`src/rtl/multicycle_control_fsm.sv`:
```
// Multicycle MIPS control unit: sequences fetch/decode/execute/memory/writeback
// for the shared datapath and counts retired instructions.
module multicycle_control_fsm #(
  parameter int CNT_W = 32
) (
  input  logic             clk,
  input  logic             reset,
  input  logic             run,
  input  logic [5:0]       opcode_reg,
  input  logic             zero,
  input  logic             mem_ready,
  output logic             mem_req,
  output logic             IorD,
  output logic             MemWrite,
  output logic             IRWrite,
  output logic             PCWrite,
  output logic [1:0]       PCSrc,
  output logic             ALUSrcA,
  output logic [1:0]       ALUSrcB,
  output logic             alu_force_add,
  output logic             RegWrite,
  output logic [1:0]       RegDst,
  output logic [1:0]       MemtoReg,
  output logic             illegal_instr,
  output logic [3:0]       state,
  output logic [CNT_W-1:0] retired_count
);

  typedef enum logic [3:0] {
    FETCH    = 4'd0,  DECODE  = 4'd1,  MEMADR = 4'd2,  MEMREAD = 4'd3,
    MEMWB    = 4'd4,  MEMWRITE = 4'd5, EXECUTE = 4'd6, ALUWB  = 4'd7,
    BRANCH   = 4'd8,  IEXEC   = 4'd9,  IWB    = 4'd10, JUMP    = 4'd11,
    HALT     = 4'd12
  } state_t;

  typedef struct packed {
    logic       mem_req;
    logic       iord;
    logic       mem_write;
    logic       pc_write;
    logic [1:0] pc_src;
    logic       alu_src_a;
    logic [1:0] alu_src_b;
    logic       force_add;
    logic       reg_write;
    logic [1:0] reg_dst;
    logic [1:0] mem_to_reg;
    logic       fetch;
    logic       branch;
    logic       bne;
  } ctrl_t;

  state_t             state_r;
  state_t             next_s;
  ctrl_t              ctrl_r;
  logic               illegal_r;
  logic [CNT_W-1:0]   count_r;
  logic               retire_s;
  logic               go_s;

  // Moore control word for a state; opcode only refines BRANCH and JUMP.
  function automatic ctrl_t decode(input state_t s, input logic [5:0] op);
    ctrl_t c;
    c = '0;
    case (s)
      FETCH:    begin c.fetch = 1'b1; c.alu_src_b = 2'b01; c.force_add = 1'b1; end
      DECODE:   begin c.alu_src_b = 2'b11; c.force_add = 1'b1; end
      MEMADR:   begin c.alu_src_a = 1'b1; c.alu_src_b = 2'b10; c.force_add = 1'b1; end
      MEMREAD:  begin c.mem_req = 1'b1; c.iord = 1'b1; end
      MEMWB:    begin c.reg_write = 1'b1; c.mem_to_reg = 2'b01; end
      MEMWRITE: begin c.mem_req = 1'b1; c.iord = 1'b1; c.mem_write = 1'b1; end
      EXECUTE:  begin c.alu_src_a = 1'b1; end
      ALUWB:    begin c.reg_write = 1'b1; c.reg_dst = 2'b01; end
      BRANCH:   begin
        c.alu_src_a = 1'b1; c.pc_src = 2'b01; c.branch = 1'b1; c.bne = (op == 6'h05);
      end
      IEXEC:    begin c.alu_src_a = 1'b1; c.alu_src_b = 2'b10; end
      IWB:      begin c.reg_write = 1'b1; end
      JUMP:     begin
        c.pc_write = 1'b1; c.pc_src = 2'b10;
        if (op == 6'h03) begin
          c.reg_write = 1'b1; c.reg_dst = 2'b10; c.mem_to_reg = 2'b10;
        end else begin
          c.reg_write = 1'b0;
        end
      end
      default:  c = '0;
    endcase
    return c;
  endfunction

  // Next-state selection.
  always_comb begin
    next_s = FETCH;
    case (state_r)
      FETCH:    next_s = (run && mem_ready) ? DECODE : FETCH;
      DECODE: begin
        case (opcode_reg)
          6'h00:                      next_s = EXECUTE;
          6'h23, 6'h2B:               next_s = MEMADR;
          6'h04, 6'h05:               next_s = BRANCH;
          6'h08, 6'h0C, 6'h0D, 6'h0F: next_s = IEXEC;
          6'h02, 6'h03:               next_s = JUMP;
          default:                    next_s = HALT;
        endcase
      end
      MEMADR:   next_s = (opcode_reg == 6'h2B) ? MEMWRITE : MEMREAD;
      MEMREAD:  next_s = mem_ready ? MEMWB : MEMREAD;
      MEMWB:    next_s = FETCH;
      MEMWRITE: next_s = mem_ready ? FETCH : MEMWRITE;
      EXECUTE:  next_s = ALUWB;
      ALUWB:    next_s = FETCH;
      BRANCH:   next_s = FETCH;
      IEXEC:    next_s = IWB;
      IWB:      next_s = FETCH;
      JUMP:     next_s = FETCH;
      HALT:     next_s = HALT;
      default:  next_s = FETCH;
    endcase
  end

  // An instruction retires when a final state hands back to FETCH.
  always_comb begin
    retire_s = 1'b0;
    case (state_r)
      MEMWB, MEMWRITE, ALUWB, BRANCH, IWB, JUMP: retire_s = (next_s == FETCH);
      default:                                   retire_s = 1'b0;
    endcase
  end

  // State, registered control word, sticky illegal flag and retire counter.
  always_ff @(posedge clk or negedge reset) begin
    if (!reset) begin
      state_r   <= FETCH;
      ctrl_r    <= decode(FETCH, 6'h00);
      illegal_r <= 1'b0;
      count_r   <= '0;
    end else begin
      state_r   <= next_s;
      ctrl_r    <= decode(next_s, opcode_reg);
      illegal_r <= illegal_r | (next_s == HALT);
      if (retire_s) begin
        count_r <= count_r + {{(CNT_W-1){1'b0}}, 1'b1};
      end else begin
        count_r <= count_r;
      end
    end
  end

  // Qualifiers that depend on this cycle's handshake and zero flag; reset masks all controls.
  assign go_s          = ctrl_r.fetch & run & mem_ready;
  assign mem_req       = reset & (ctrl_r.mem_req | (ctrl_r.fetch & run));
  assign IorD          = reset & ctrl_r.iord;
  assign MemWrite      = reset & ctrl_r.mem_write;
  assign IRWrite       = reset & go_s;
  assign PCWrite       = reset & (ctrl_r.pc_write | go_s | (ctrl_r.branch & (zero ^ ctrl_r.bne)));
  assign PCSrc         = {2{reset}} & ctrl_r.pc_src;
  assign ALUSrcA       = reset & ctrl_r.alu_src_a;
  assign ALUSrcB       = {2{reset}} & ctrl_r.alu_src_b;
  assign alu_force_add = reset & ctrl_r.force_add;
  assign RegWrite      = reset & ctrl_r.reg_write;
  assign RegDst        = {2{reset}} & ctrl_r.reg_dst;
  assign MemtoReg      = {2{reset}} & ctrl_r.mem_to_reg;
  assign illegal_instr = illegal_r;
  assign state         = state_r;
  assign retired_count = count_r;

endmodule

```
`config.mk`:
```
export PLATFORM = ihp-sg13g2
export DESIGN_NAME = multicycle_control_fsm
export DESIGN_NICKNAME = d
export VERILOG_FILES = /design/src/rtl/multicycle_control_fsm.sv
export SDC_FILE = /design/constraint.sdc
export NUM_CORES = 1
export LEC_CHECK = 0
export BUFFER_PORTS_ARGS = -buffer_cell sg13g2_buf_2
export CORE_MARGIN = 20
export CORE_UTILIZATION = 35
export CTS_CLUSTER_SIZE = 6
export DETAILED_ROUTE_END_ITERATION = 7
export REMOVE_ABC_BUFFERS = 1
export SYNTH_ARGS = -nofsm -noshare
export SYNTH_HDL_FRONTEND = slang
export SYNTH_SLANG_ARGS = --single-unit
```
`constraint.sdc`:
```
create_clock -name clk -period 2.4 [get_ports clk]
set_input_delay 0.24 -clock clk [delete_from_list [all_inputs] [get_ports clk]]
set_output_delay 0.24 -clock clk [all_outputs]
set_load 0.1 [all_outputs]
```
# Word level (Yosys, flattened, before mapping)
# Index checks and enable logic that the tools add are counted.
[classes] mux=21 n_mul=0 n_addsub=1 n_reduce_logical=14 shifts=0 bitwise_logic=20 div=0 n_eq_ne=34 order_cmp=0
[ops] op="4-bit == test (second input constant)" n=10
[ops] op="32-bit by 1-bit adder with 32-bit output (second input constant)" n=1
[ops] op="4-bit by 3-bit == test with 1-bit output (second input constant)" n=8
[ops] op="4-bit case mux with 8 select lines" n=1
[ops] op="6-bit by 4-bit == test with 1-bit output (second input constant)" n=4
[ops] op="4-bit case mux with 5 select lines" n=1
[ops] op="4-bit by 2-bit == test with 1-bit output (second input constant)" n=4
[ops] op="6-bit by 2-bit == test with 1-bit output (second input constant)" n=2
[ops] op="6-bit by 3-bit == test with 1-bit output (second input constant)" n=2
[ops] op="6-bit == test (second input constant)" n=2
[ops] op="2-bit case mux with 2 select lines" n=3
[ops] op="1-bit bitwise AND" n=11
[ops] op="2-bit OR reduction" n=5
[ops] op="3-bit two-way mux" n=3
[ops] op="2-bit bitwise AND" n=4
[ops] op="4-bit by 1-bit == test with 1-bit output (second input constant)" n=2
[ops] op="4-bit zero test" n=2
[ops] op="1-bit two-way mux" n=8
[ops] op="4-bit OR reduction" n=2
[ops] op="6-bit zero test" n=1
[ops] op="2-bit case mux with 3 select lines" n=1
[ops] op="3-bit OR reduction" n=2
[ops] op="6-bit OR reduction" n=1
[ops] op="2-bit two-way mux" n=2
[ops] op="5 further kinds" n=8
[word_totals] elab_cells=107 latch_bits=0 register_bits=55 ramBits=0 output_inout_bits=53 in_bits=11 mem_count=0 romBits=0

# Longest topological paths before layout
# Gate-level depths: netlist of run 1.
[depth] ltp_word=7 mapped_depth=8

# Least setup slack after synthesis of run 1
# OpenSTA, ideal clock, no wires.
[synth_path] path_kind="register to register" from="reg state_r[1], in the netlist state[1]" to="reg count_r[31], in the netlist retired_count[31]" required_ps=2264 stages_incl_launch_ff=8 slack_ps=520 period_less_slack_ps=1880 setup_time_ps=136 arrival_time_ps=1744 path_buffers=1 path_cell_list="dfrbpq_1 > buf_8 > nor2b_1 > o21ai_1 > nand4_1 > nor4_2 > and4_1 > xor2_1"
[synth_via] elab_chain_len=4 elab_cells_between_ends=17
[synth_lines] element="start: declaration" line="53" text="state_t state_r;"
[synth_lines] element="start signal: assignment" line="139" text="state_r <= next_s;"
[synth_lines] element="4-bit == test (tied with other cells)" line="95" text="case (state_r)"
[synth_lines] element="4-bit case mux with 8 select lines" line="95"
[synth_lines] element="4-bit zero test" line="126" text="MEMWB, MEMWRITE, ALUWB, BRANCH, IWB, JUMP: retire_s = (next_s == FETCH);"
[synth_lines] element="1-bit two-way mux *" line="125" text="case (state_r)"
[synth_lines] element="end signal: assignment" line="143" text="count_r <= count_r + {{(CNT_W-1){1'b0}}, 1'b1};"
[synth_lines] element="end signal: assignment" line="145" text="count_r <= count_r;"
[synth_lines] element="end: declaration" line="57" text="logic [CNT_W-1:0] count_r;"
# Mark *: on every way between the ends. The rest lies on a longest branch, timed or not.
# A chain may end at the register's enable or synchronous reset.

# Final worst setup path of run 1
[layout_path] from="reg state_r[0], in the netlist state[0]" to="reg count_r[26], in the netlist retired_count[26]"
# Same word-level chain as after synthesis.

==> key figures, run 1 <==
Outcome
  – Status: finished, final reports clean

Route
  – Metal4 routed WL: 106 um
  – Metal3 wire len: 3.961 mm
  – Wirelength per Cell: 25.33 um
  – Initial DRC Count: 106
  – Via-to-Cell Ratio: 5.715
  – Metal2 wire length: 4.645 mm
  – DR pass1 iterations: 4
  – Routed WL: 8.712 mm
  – ANT nets after route: 0
  – Vias: 1966
  – DRC: 0

Run
  – Max Cap Violations: 0

STA
  – Worst Tran Pin Value: 0.4582 ns
  – Setup TNS: 0 ns
  – Hold Vio Cnt, Final: 0
  – Final max-slew violation count: 0
  – Slew Limit Headroom: 81.73%
  – Clk_skew: 0.004476 ns
  – Max frequency: 592.5 MHz
  – Setup ws final: 0.7121 ns
  – Final setup violation count: 0
  – Minimum clock period: 1.688 ns
  – Final Cycle Share: 70.33%
  – Max-fanout violation count: 0
  – RSZ-0062 raised after global routing: false

Clock tree
  – Clock sink count: 51
  – Clk pin slew, worst setup/hold paths: 0.05 ns
  – H-tree Lvls: 3
  – CTS tree: done
  – Clock root cell: buf_4
  – Cts repair resizes: 0
  – Num CTS Buffers: 9
  – Post-CTS Setup Repair Bufs: 0
  – Worst skew pair latency: 0.24 ns
  – CTS Buffer Depth: 2
  – Hold_buf cts: 0

Synthesis
  – Gate Count Post-Synth: 261
  – Synth top area cells: dfrbpq_1, xnor2_1, and2_1
  – Ys Warns: 1
  – Post-Syn Area: 0.004609 mm^2
  – Dominant cell type by area after synthesis: dfrbpq_1
  – Top cells by count, synth: dfrbpq_1, xnor2_1, and2_1, nand2_1, nor2_1
  – Most common flop cell mapped by yosys: dfrbpq_1
  – Post-synthesis sequential area ratio: 54.21%
  – Synth unique cells: 28
  – Seq cells post-synth: 51
  – Yosys top cell area share: 54.21%
  – Syn Area/Cell: 17.66 um^2
  – Count leader, synth: dfrbpq_1

Setup path
  – Crit-path cells: nor2b_1 -> o21ai_1 -> nand4_1 -> nor4_2 -> buf_1 -> nand4_1 -> xnor2_1
  – Data required, critical path: 2.52 ns
  – R2R Path Start: state[0]$_DFF_PN0_
  – Crit path from: state[0]$_DFF_PN0_
  – Critical path arrival: 1.81 ns
  – Critical Path Max Stage Delay: 0.27 ns
  – CP delay by family, top: simple AND/OR/NAND/NOR gates
  – Kind of end point of the critical path: flip-flop
  – R2R depth: 7
  – Crit-path most repeated cell: nand4_1
  – Worst Path Class, Setup: flip-flop to flip-flop
  – Reg-to-reg endpoint: retired_count[26]$_DFFE_PN0P_
  – Worst path bufs/invs: 1
  – R2R Setup Slk: 0.71 ns
  – Worst-path maximum fanout: 7
  – Slowest cell on crit path: nand4_1
  – Worst Setup Start Kind: flip-flop

Placed design
  – Post-DP Area: 0.005191 mm^2
  – GPL Wtd Cong: 0.5105
  – Placed insts: 330
  – HPWL Detailed: 6.977 mm
  – IO buf count: 63
  – Pre-CTS setup slack: 0.7461 ns

Floorplan
  – Die Wd: 154.8 um
  – I/O pin count: 64
  – Site Rows: 29
  – Die Span Y: 154.8 um
  – Die area: 0.02395 mm^2
  – # Taps: 0
  – Starting Density: 36.80%
  – Core area: 0.01252 mm^2

Global routing
  – Remaining global-route overflow: 0
  – GR Util Metal2: 12.74%
  – GRT busiest layer: Metal2
  – Global Route Usage Sum: 5.092%
  – Vias in the first global route: 2133
  – First-pass GRT wire length: 13.63 mm
  – Metal3 usage: 8.170%
  – Initial antenna violation count: 0
  – Largest net degree at the start of global routing: 9
  – Grt Metal4 use: 0%

Cells and area
  – Area growth syn-to-layout: 16.06%
  – # diodes: 0
  – Final cell count without fillers: 344
  – Ratio of cells with drive above 1 in the final layout: 21.51%
  – Final Instance Area: 0.005349 mm^2
  – Layout Nets: 352
  – Fin util: 42.71%

Power
  – Switching share of power: 33.95%
  – Switching power: 866.1 uW
  – Comb pwr share: 31.8%
  – Max IR drop VDD: 6138 uV
  – Pwr dens: 476.9 mW/mm^2
  – Leakage: 0.4734 uW
  – Int Pwr: 1684 uW
  – Sequential share of power: 55.3%
  – Clk network pwr share: 12.9%

Min path
  – Hold Crit Class: input port to asynchronous set/reset pin
## per-stage QoR
| stage | hold WS [ns] | power (uW) |
|---|---|---|
| after floorplan | 0.3244 | 2044 |
| after global placement | 0.2693 | 2235 |
| after detailed placement | 0.2697 | 2243 |
| after CTS | 0.2131 | 2570 |
| after global routing | 0.2103 | 2658 |
| final | 0.2181 | 2551 |
## worst max-delay path by stage
| stage | end | slack, ns | cells after the start |
|---|---|---|---|
| 4_1_cts | retired_count[26]$_DFFE_PN0P_ | 0.72 | 7 |
| 6_report | retired_count[26]$_DFFE_PN0P_ | 0.71 | 7 |
| 5_1_grt | retired_count[19]$_DFFE_PN0P_ | 0.59 | 6 |
| 3_5_place_dp | retired_count[26]$_DFFE_PN0P_ | 0.75 | 7 |
| 2_1_floorplan | retired_count[31]$_DFFE_PN0P_ | 0.49 | 6 |
| 3_3_place_gp | retired_count[26]$_DFFE_PN0P_ | 0.77 | 7 |
## logic make-up (layout without fill, tap and decap cells)
| kind of cell | Yosys count | in the layout | share of synthesized area [%] |
|---|---|---|---|
| xor+xnor | 33 | 33 | 10.39 |
| compound gates | 20 | 20 | 4.408 |
| simple gates | 134 | 134 | 27.13 |
| buf+inv | 23 | 106 | 3.858 |
| flops | 51 | 51 | 54.21 |
## placed cells by master, fill, tap and decap left out, types with 2 or more instances in the layout
master,n
buf_4,9
nor4_1,4
and2_1,22
buf_1,17
or3_1,4
a21oi_1,6
nand2b_1,4
inv_1,17
nor2b_1,11
nand3_1,15
xor2_1,9
nand3b_1,3
buf_2,63
nand4_1,9
nand2_1,19
o21ai_1,8
a22oi_1,2
and3_1,4
xnor2_1,24
nor3_1,8
and4_1,4
or2_1,6
nor2_1,19
dfrbpq_1,51
a21o_1,2
## state kept, by name, indices dropped and copies added, names as in the netlist
| signal | flops |
|---|---|
| retired_count | 32 |
| state | 4 |
| illegal_instr | 1 |
| ctrl_r | 14 |
## power groups by stage
stage          registers [uW]  logic, uW  clock network, uW
6_report                 1410        812                330
5_1_grt                  1420        865                370
4_1_cts                  1410        818                341
3_5_place_dp             1430        815                  0
3_3_place_gp             1420        812                  0
2_1_floorplan            1680        363                  0
## layer usage
layer	share of wire (%)	vias to the layer above
Metal5	0	-
Metal4	1.2	0
Metal1	-	1074
Metal3	45	24
Metal2	53	868
## worst reg2reg max path: stages, from the launching register on
cell	delay, ns
dfrbpq_1	0.25
nor2b_1	0.06
o21ai_1	0.26
nand4_1	0.27
nor4_2	0.26
buf_1	0.19
nand4_1	0.17
xnor2_1	0.12
## final cells by class
cell class              instances  area [um^2]
fillers                       770         7174
inverters                      12        65.32
clock inverters                 5        27.22
clock buffers                   9        130.6
flip-flops and latches         51         2498
multi-input cells             187         1932
repair buffers                 80        694.9
Power figures use the tool's default switching activity.
==> run 2: changes to the inputs <==
==> constraint.sdc (replaced) <==
create_clock -name clk -period 1.45 [get_ports clk]
set_input_delay 0.145 -clock clk [delete_from_list [all_inputs] [get_ports clk]]
set_output_delay 0.145 -clock clk [all_outputs]
set_load 0.1 [all_outputs]
==> run 2 against run 1 <==
  * Combinational power grew 72%
  * Highest routed layer is now Metal5
  * Wire length is 1.4% higher
  * Clock power is 64% higher
==> key figures, run 2 (synthesis results as in run 1) <==
Route
  – DR pass1 iterations: 4 (unchanged)
  – Routed WL: 8.834 mm (was 8.712 mm)
  – ANT nets after route: 0 (unchanged)
  – Via-to-Cell Ratio: 5.656 (was 5.715)
  – Initial DRC Count: 71 (was 106)
  – DRC: 0 (unchanged)
  – Wirelength per Cell: 24.14 um (was 25.33 um)
  – Vias: 2070 (was 1966)

Clock tree
  – CTS Buffer Depth: 2 (unchanged)
  – Clk pin slew, worst setup/hold paths: 0.05 ns (about the same)
  – Worst skew pair latency: 0.24 ns (about the same)
  – Clock sink count: 51 (unchanged)
  – Clock root cell: buf_4 (unchanged)
  – H-tree Lvls: 3 (unchanged)
  – Num CTS Buffers: 9 (unchanged)
  – CTS tree: done (unchanged)

Floorplan
  – Die Span Y: 154.8 um (unchanged)
  – Core area: 0.01252 mm^2 (unchanged)
  – # Taps: 0 (unchanged)
  – I/O pin count: 64 (unchanged)
  – Starting Density: 36.80% (unchanged)
  – Die Wd: 154.8 um (unchanged)
  – Die area: 0.02395 mm^2 (unchanged)
  – Site Rows: 29 (unchanged)

Setup path
  – Worst Setup Start Kind: flip-flop (unchanged)
  – Worst-path maximum fanout: 7 (unchanged)
  – Critical path arrival: 1.49 ns (was 1.81 ns)
  – Worst Path Class, Setup: flip-flop to flip-flop (unchanged)
  – Kind of end point of the critical path: flip-flop (unchanged)
  – Data required, critical path: 1.57 ns (was 2.52 ns)

Cells and area
  – Filler cell count: 775 (was 770)
  – Max FFs per register: 32 (unchanged)
  – Final cell count without fillers: 366 (was 344)
  – Area of the multi-input gates: 0.001950 mm^2 (was 0.001932 mm^2)
  – Most frequent cells in the layout: buf_2, dfrbpq_1, buf_1 (was buf_2, dfrbpq_1, xnor2_1)
  – Area growth syn-to-layout: 20.24% (was 16.06%)
  – Ratio of cells with drive above 1 in the final layout: 22.95% (was 21.51%)
  – Layout Nets: 374 (was 352)
  – # diodes: 0 (unchanged)
  – Most common cell after layout, fill and taps aside: buf_2 (unchanged)
  – FF/Latch Area: 0.002502 mm^2 (was 0.002498 mm^2)

Placed design
  – IO buf count: 63 (unchanged)
  – Placed insts: 349 (was 330)
  – HPWL Detailed: 7.117 mm (was 6.977 mm)
  – GPL Wtd Cong: 0.5098 (was 0.5105)
  – Pre-CTS setup slack: 0.05333 ns (was 0.7461 ns)

STA
  – Final setup violation count: 0 (unchanged)
  – Max frequency: 728.2 MHz (was 592.5 MHz)
  – Final Cycle Share: 94.71% (was 70.33%)
  – Clk_skew: 0.006281 ns (was 0.004476 ns)
  – Hold Vio Cnt, Final: 0 (unchanged)
  – Worst Tran Pin Value: 0.2322 ns (was 0.4582 ns)
  – Final max-slew violation count: 0 (unchanged)
  – Max-fanout violation count: 0 (unchanged)
  – Slew Limit Headroom: 90.74% (was 81.73%)
  – Setup TNS: 0 ns (unchanged)
  – Minimum clock period: 1.373 ns (was 1.688 ns)
  – Setup ws final: 0.07667 ns (was 0.7121 ns)

Global routing
  – Vias in the first global route: 2147 (was 2133)
  – First-pass GRT wire length: 13.54 mm (was 13.63 mm)
  – Largest net degree at the start of global routing: 9 (unchanged)
  – Initial antenna violation count: 0 (unchanged)
  – Global Route Usage Sum: 5.084% (was 5.092%)
  – Remaining global-route overflow: 0 (unchanged)

Outcome
  – Status: finished, final reports clean (unchanged)

Power
  – Pwr dens: 770.6 mW/mm^2 (was 476.9 mW/mm^2)
  – Max IR drop VDD: 7185 uV (was 6138 uV)
  – Leakage: 0.4579 uW (was 0.4734 uW)

Min path
  – Hold Crit Class: input port to flip-flop (was input port to asynchronous set/reset pin)

Run
  – Max Cap Violations: 0 (unchanged)
==> run 2: power by group <==
group	internal (uW)	switching [uW]
sequential	2220	111
clock	239	301
combinational	366	1030
==> run 2: per-layer routing <==
layer,routed length (um),track usage (%)
Metal5,12,0
Metal4,128,0
Metal3,4119,8.199
Metal2,4572,12.66
==> run 2: what timing repair did <==
item / 4_1_cts / 5_1_grt
gates resized for setup: 0 / 7
setup buffers: 0 / 3
hold endpoints to repair: 0 / 0
hold buffers: 0 / 0
setup endpoints to repair: 0 / 16
==> run 2: area by class of cell <==
| cell class | instances | share of cell area [%] |
|---|---|---|
| Timing Repair Buffer | 102 | 15.62 |
| Clock inverter | 5 | 0.4912 |
| Clock buffer | 9 | 2.358 |
| Sequential cell | 51 | 45.15 |
| Multi-Input combinational cell | 187 | 35.20 |
| Inverter | 12 | 1.179 |
==> run 2: path summary, 6_finish.rpt <==
kind / start / end / slack (ns) / depth (start not counted)
worst max-delay path: retired_count[9]$_DFFE_PN0P_ / retired_count[26]$_DFFE_PN0P_ / 0.08 / 8
worst min-delay path: opcode_reg[0] / ctrl_r[0]$_DFF_PN0_ / 0.13 / 3
worst max register to register: retired_count[9]$_DFFE_PN0P_ / retired_count[26]$_DFFE_PN0P_ / 0.08 / 8
worst min register to register: retired_count[31]$_DFFE_PN0P_ / retired_count[31]$_DFFE_PN0P_ / 0.28 / 1
max in group asynchronous: reset / retired_count[15]$_DFFE_PN0P_ / 0.71 / 4
min in group asynchronous: reset / retired_count[2]$_DFFE_PN0P_ / 0.28 / 2
==> run 2: worst max-delay path: stages (launching register included) <==
cell and delay [ns]:
dfrbpq_1 0.21, nand4_1 0.11, buf_2 0.11, buf_1 0.07, or3_1 0.16, nor4_2 0.17, buf_2 0.15, nand4_1 0.15
xnor2_1 0.12
==> run 2: metrics by stage <==
stage | util, % | hold slack [ns] | power, uW | area, um^2
finish | 44.25 | 0.1316 | 4270 | 5541
global route | 44.25 | 0.1335 | 4458 | 5541
CTS | 43.83 | 0.1227 | 4299 | 5489
detailed placement | 42.57 | 0.2685 | 3759 | 5331
global placement | 42.57 | 0.2663 | 3748 | 5331
floorplan | - | 0.2294 | 3383 | 4496
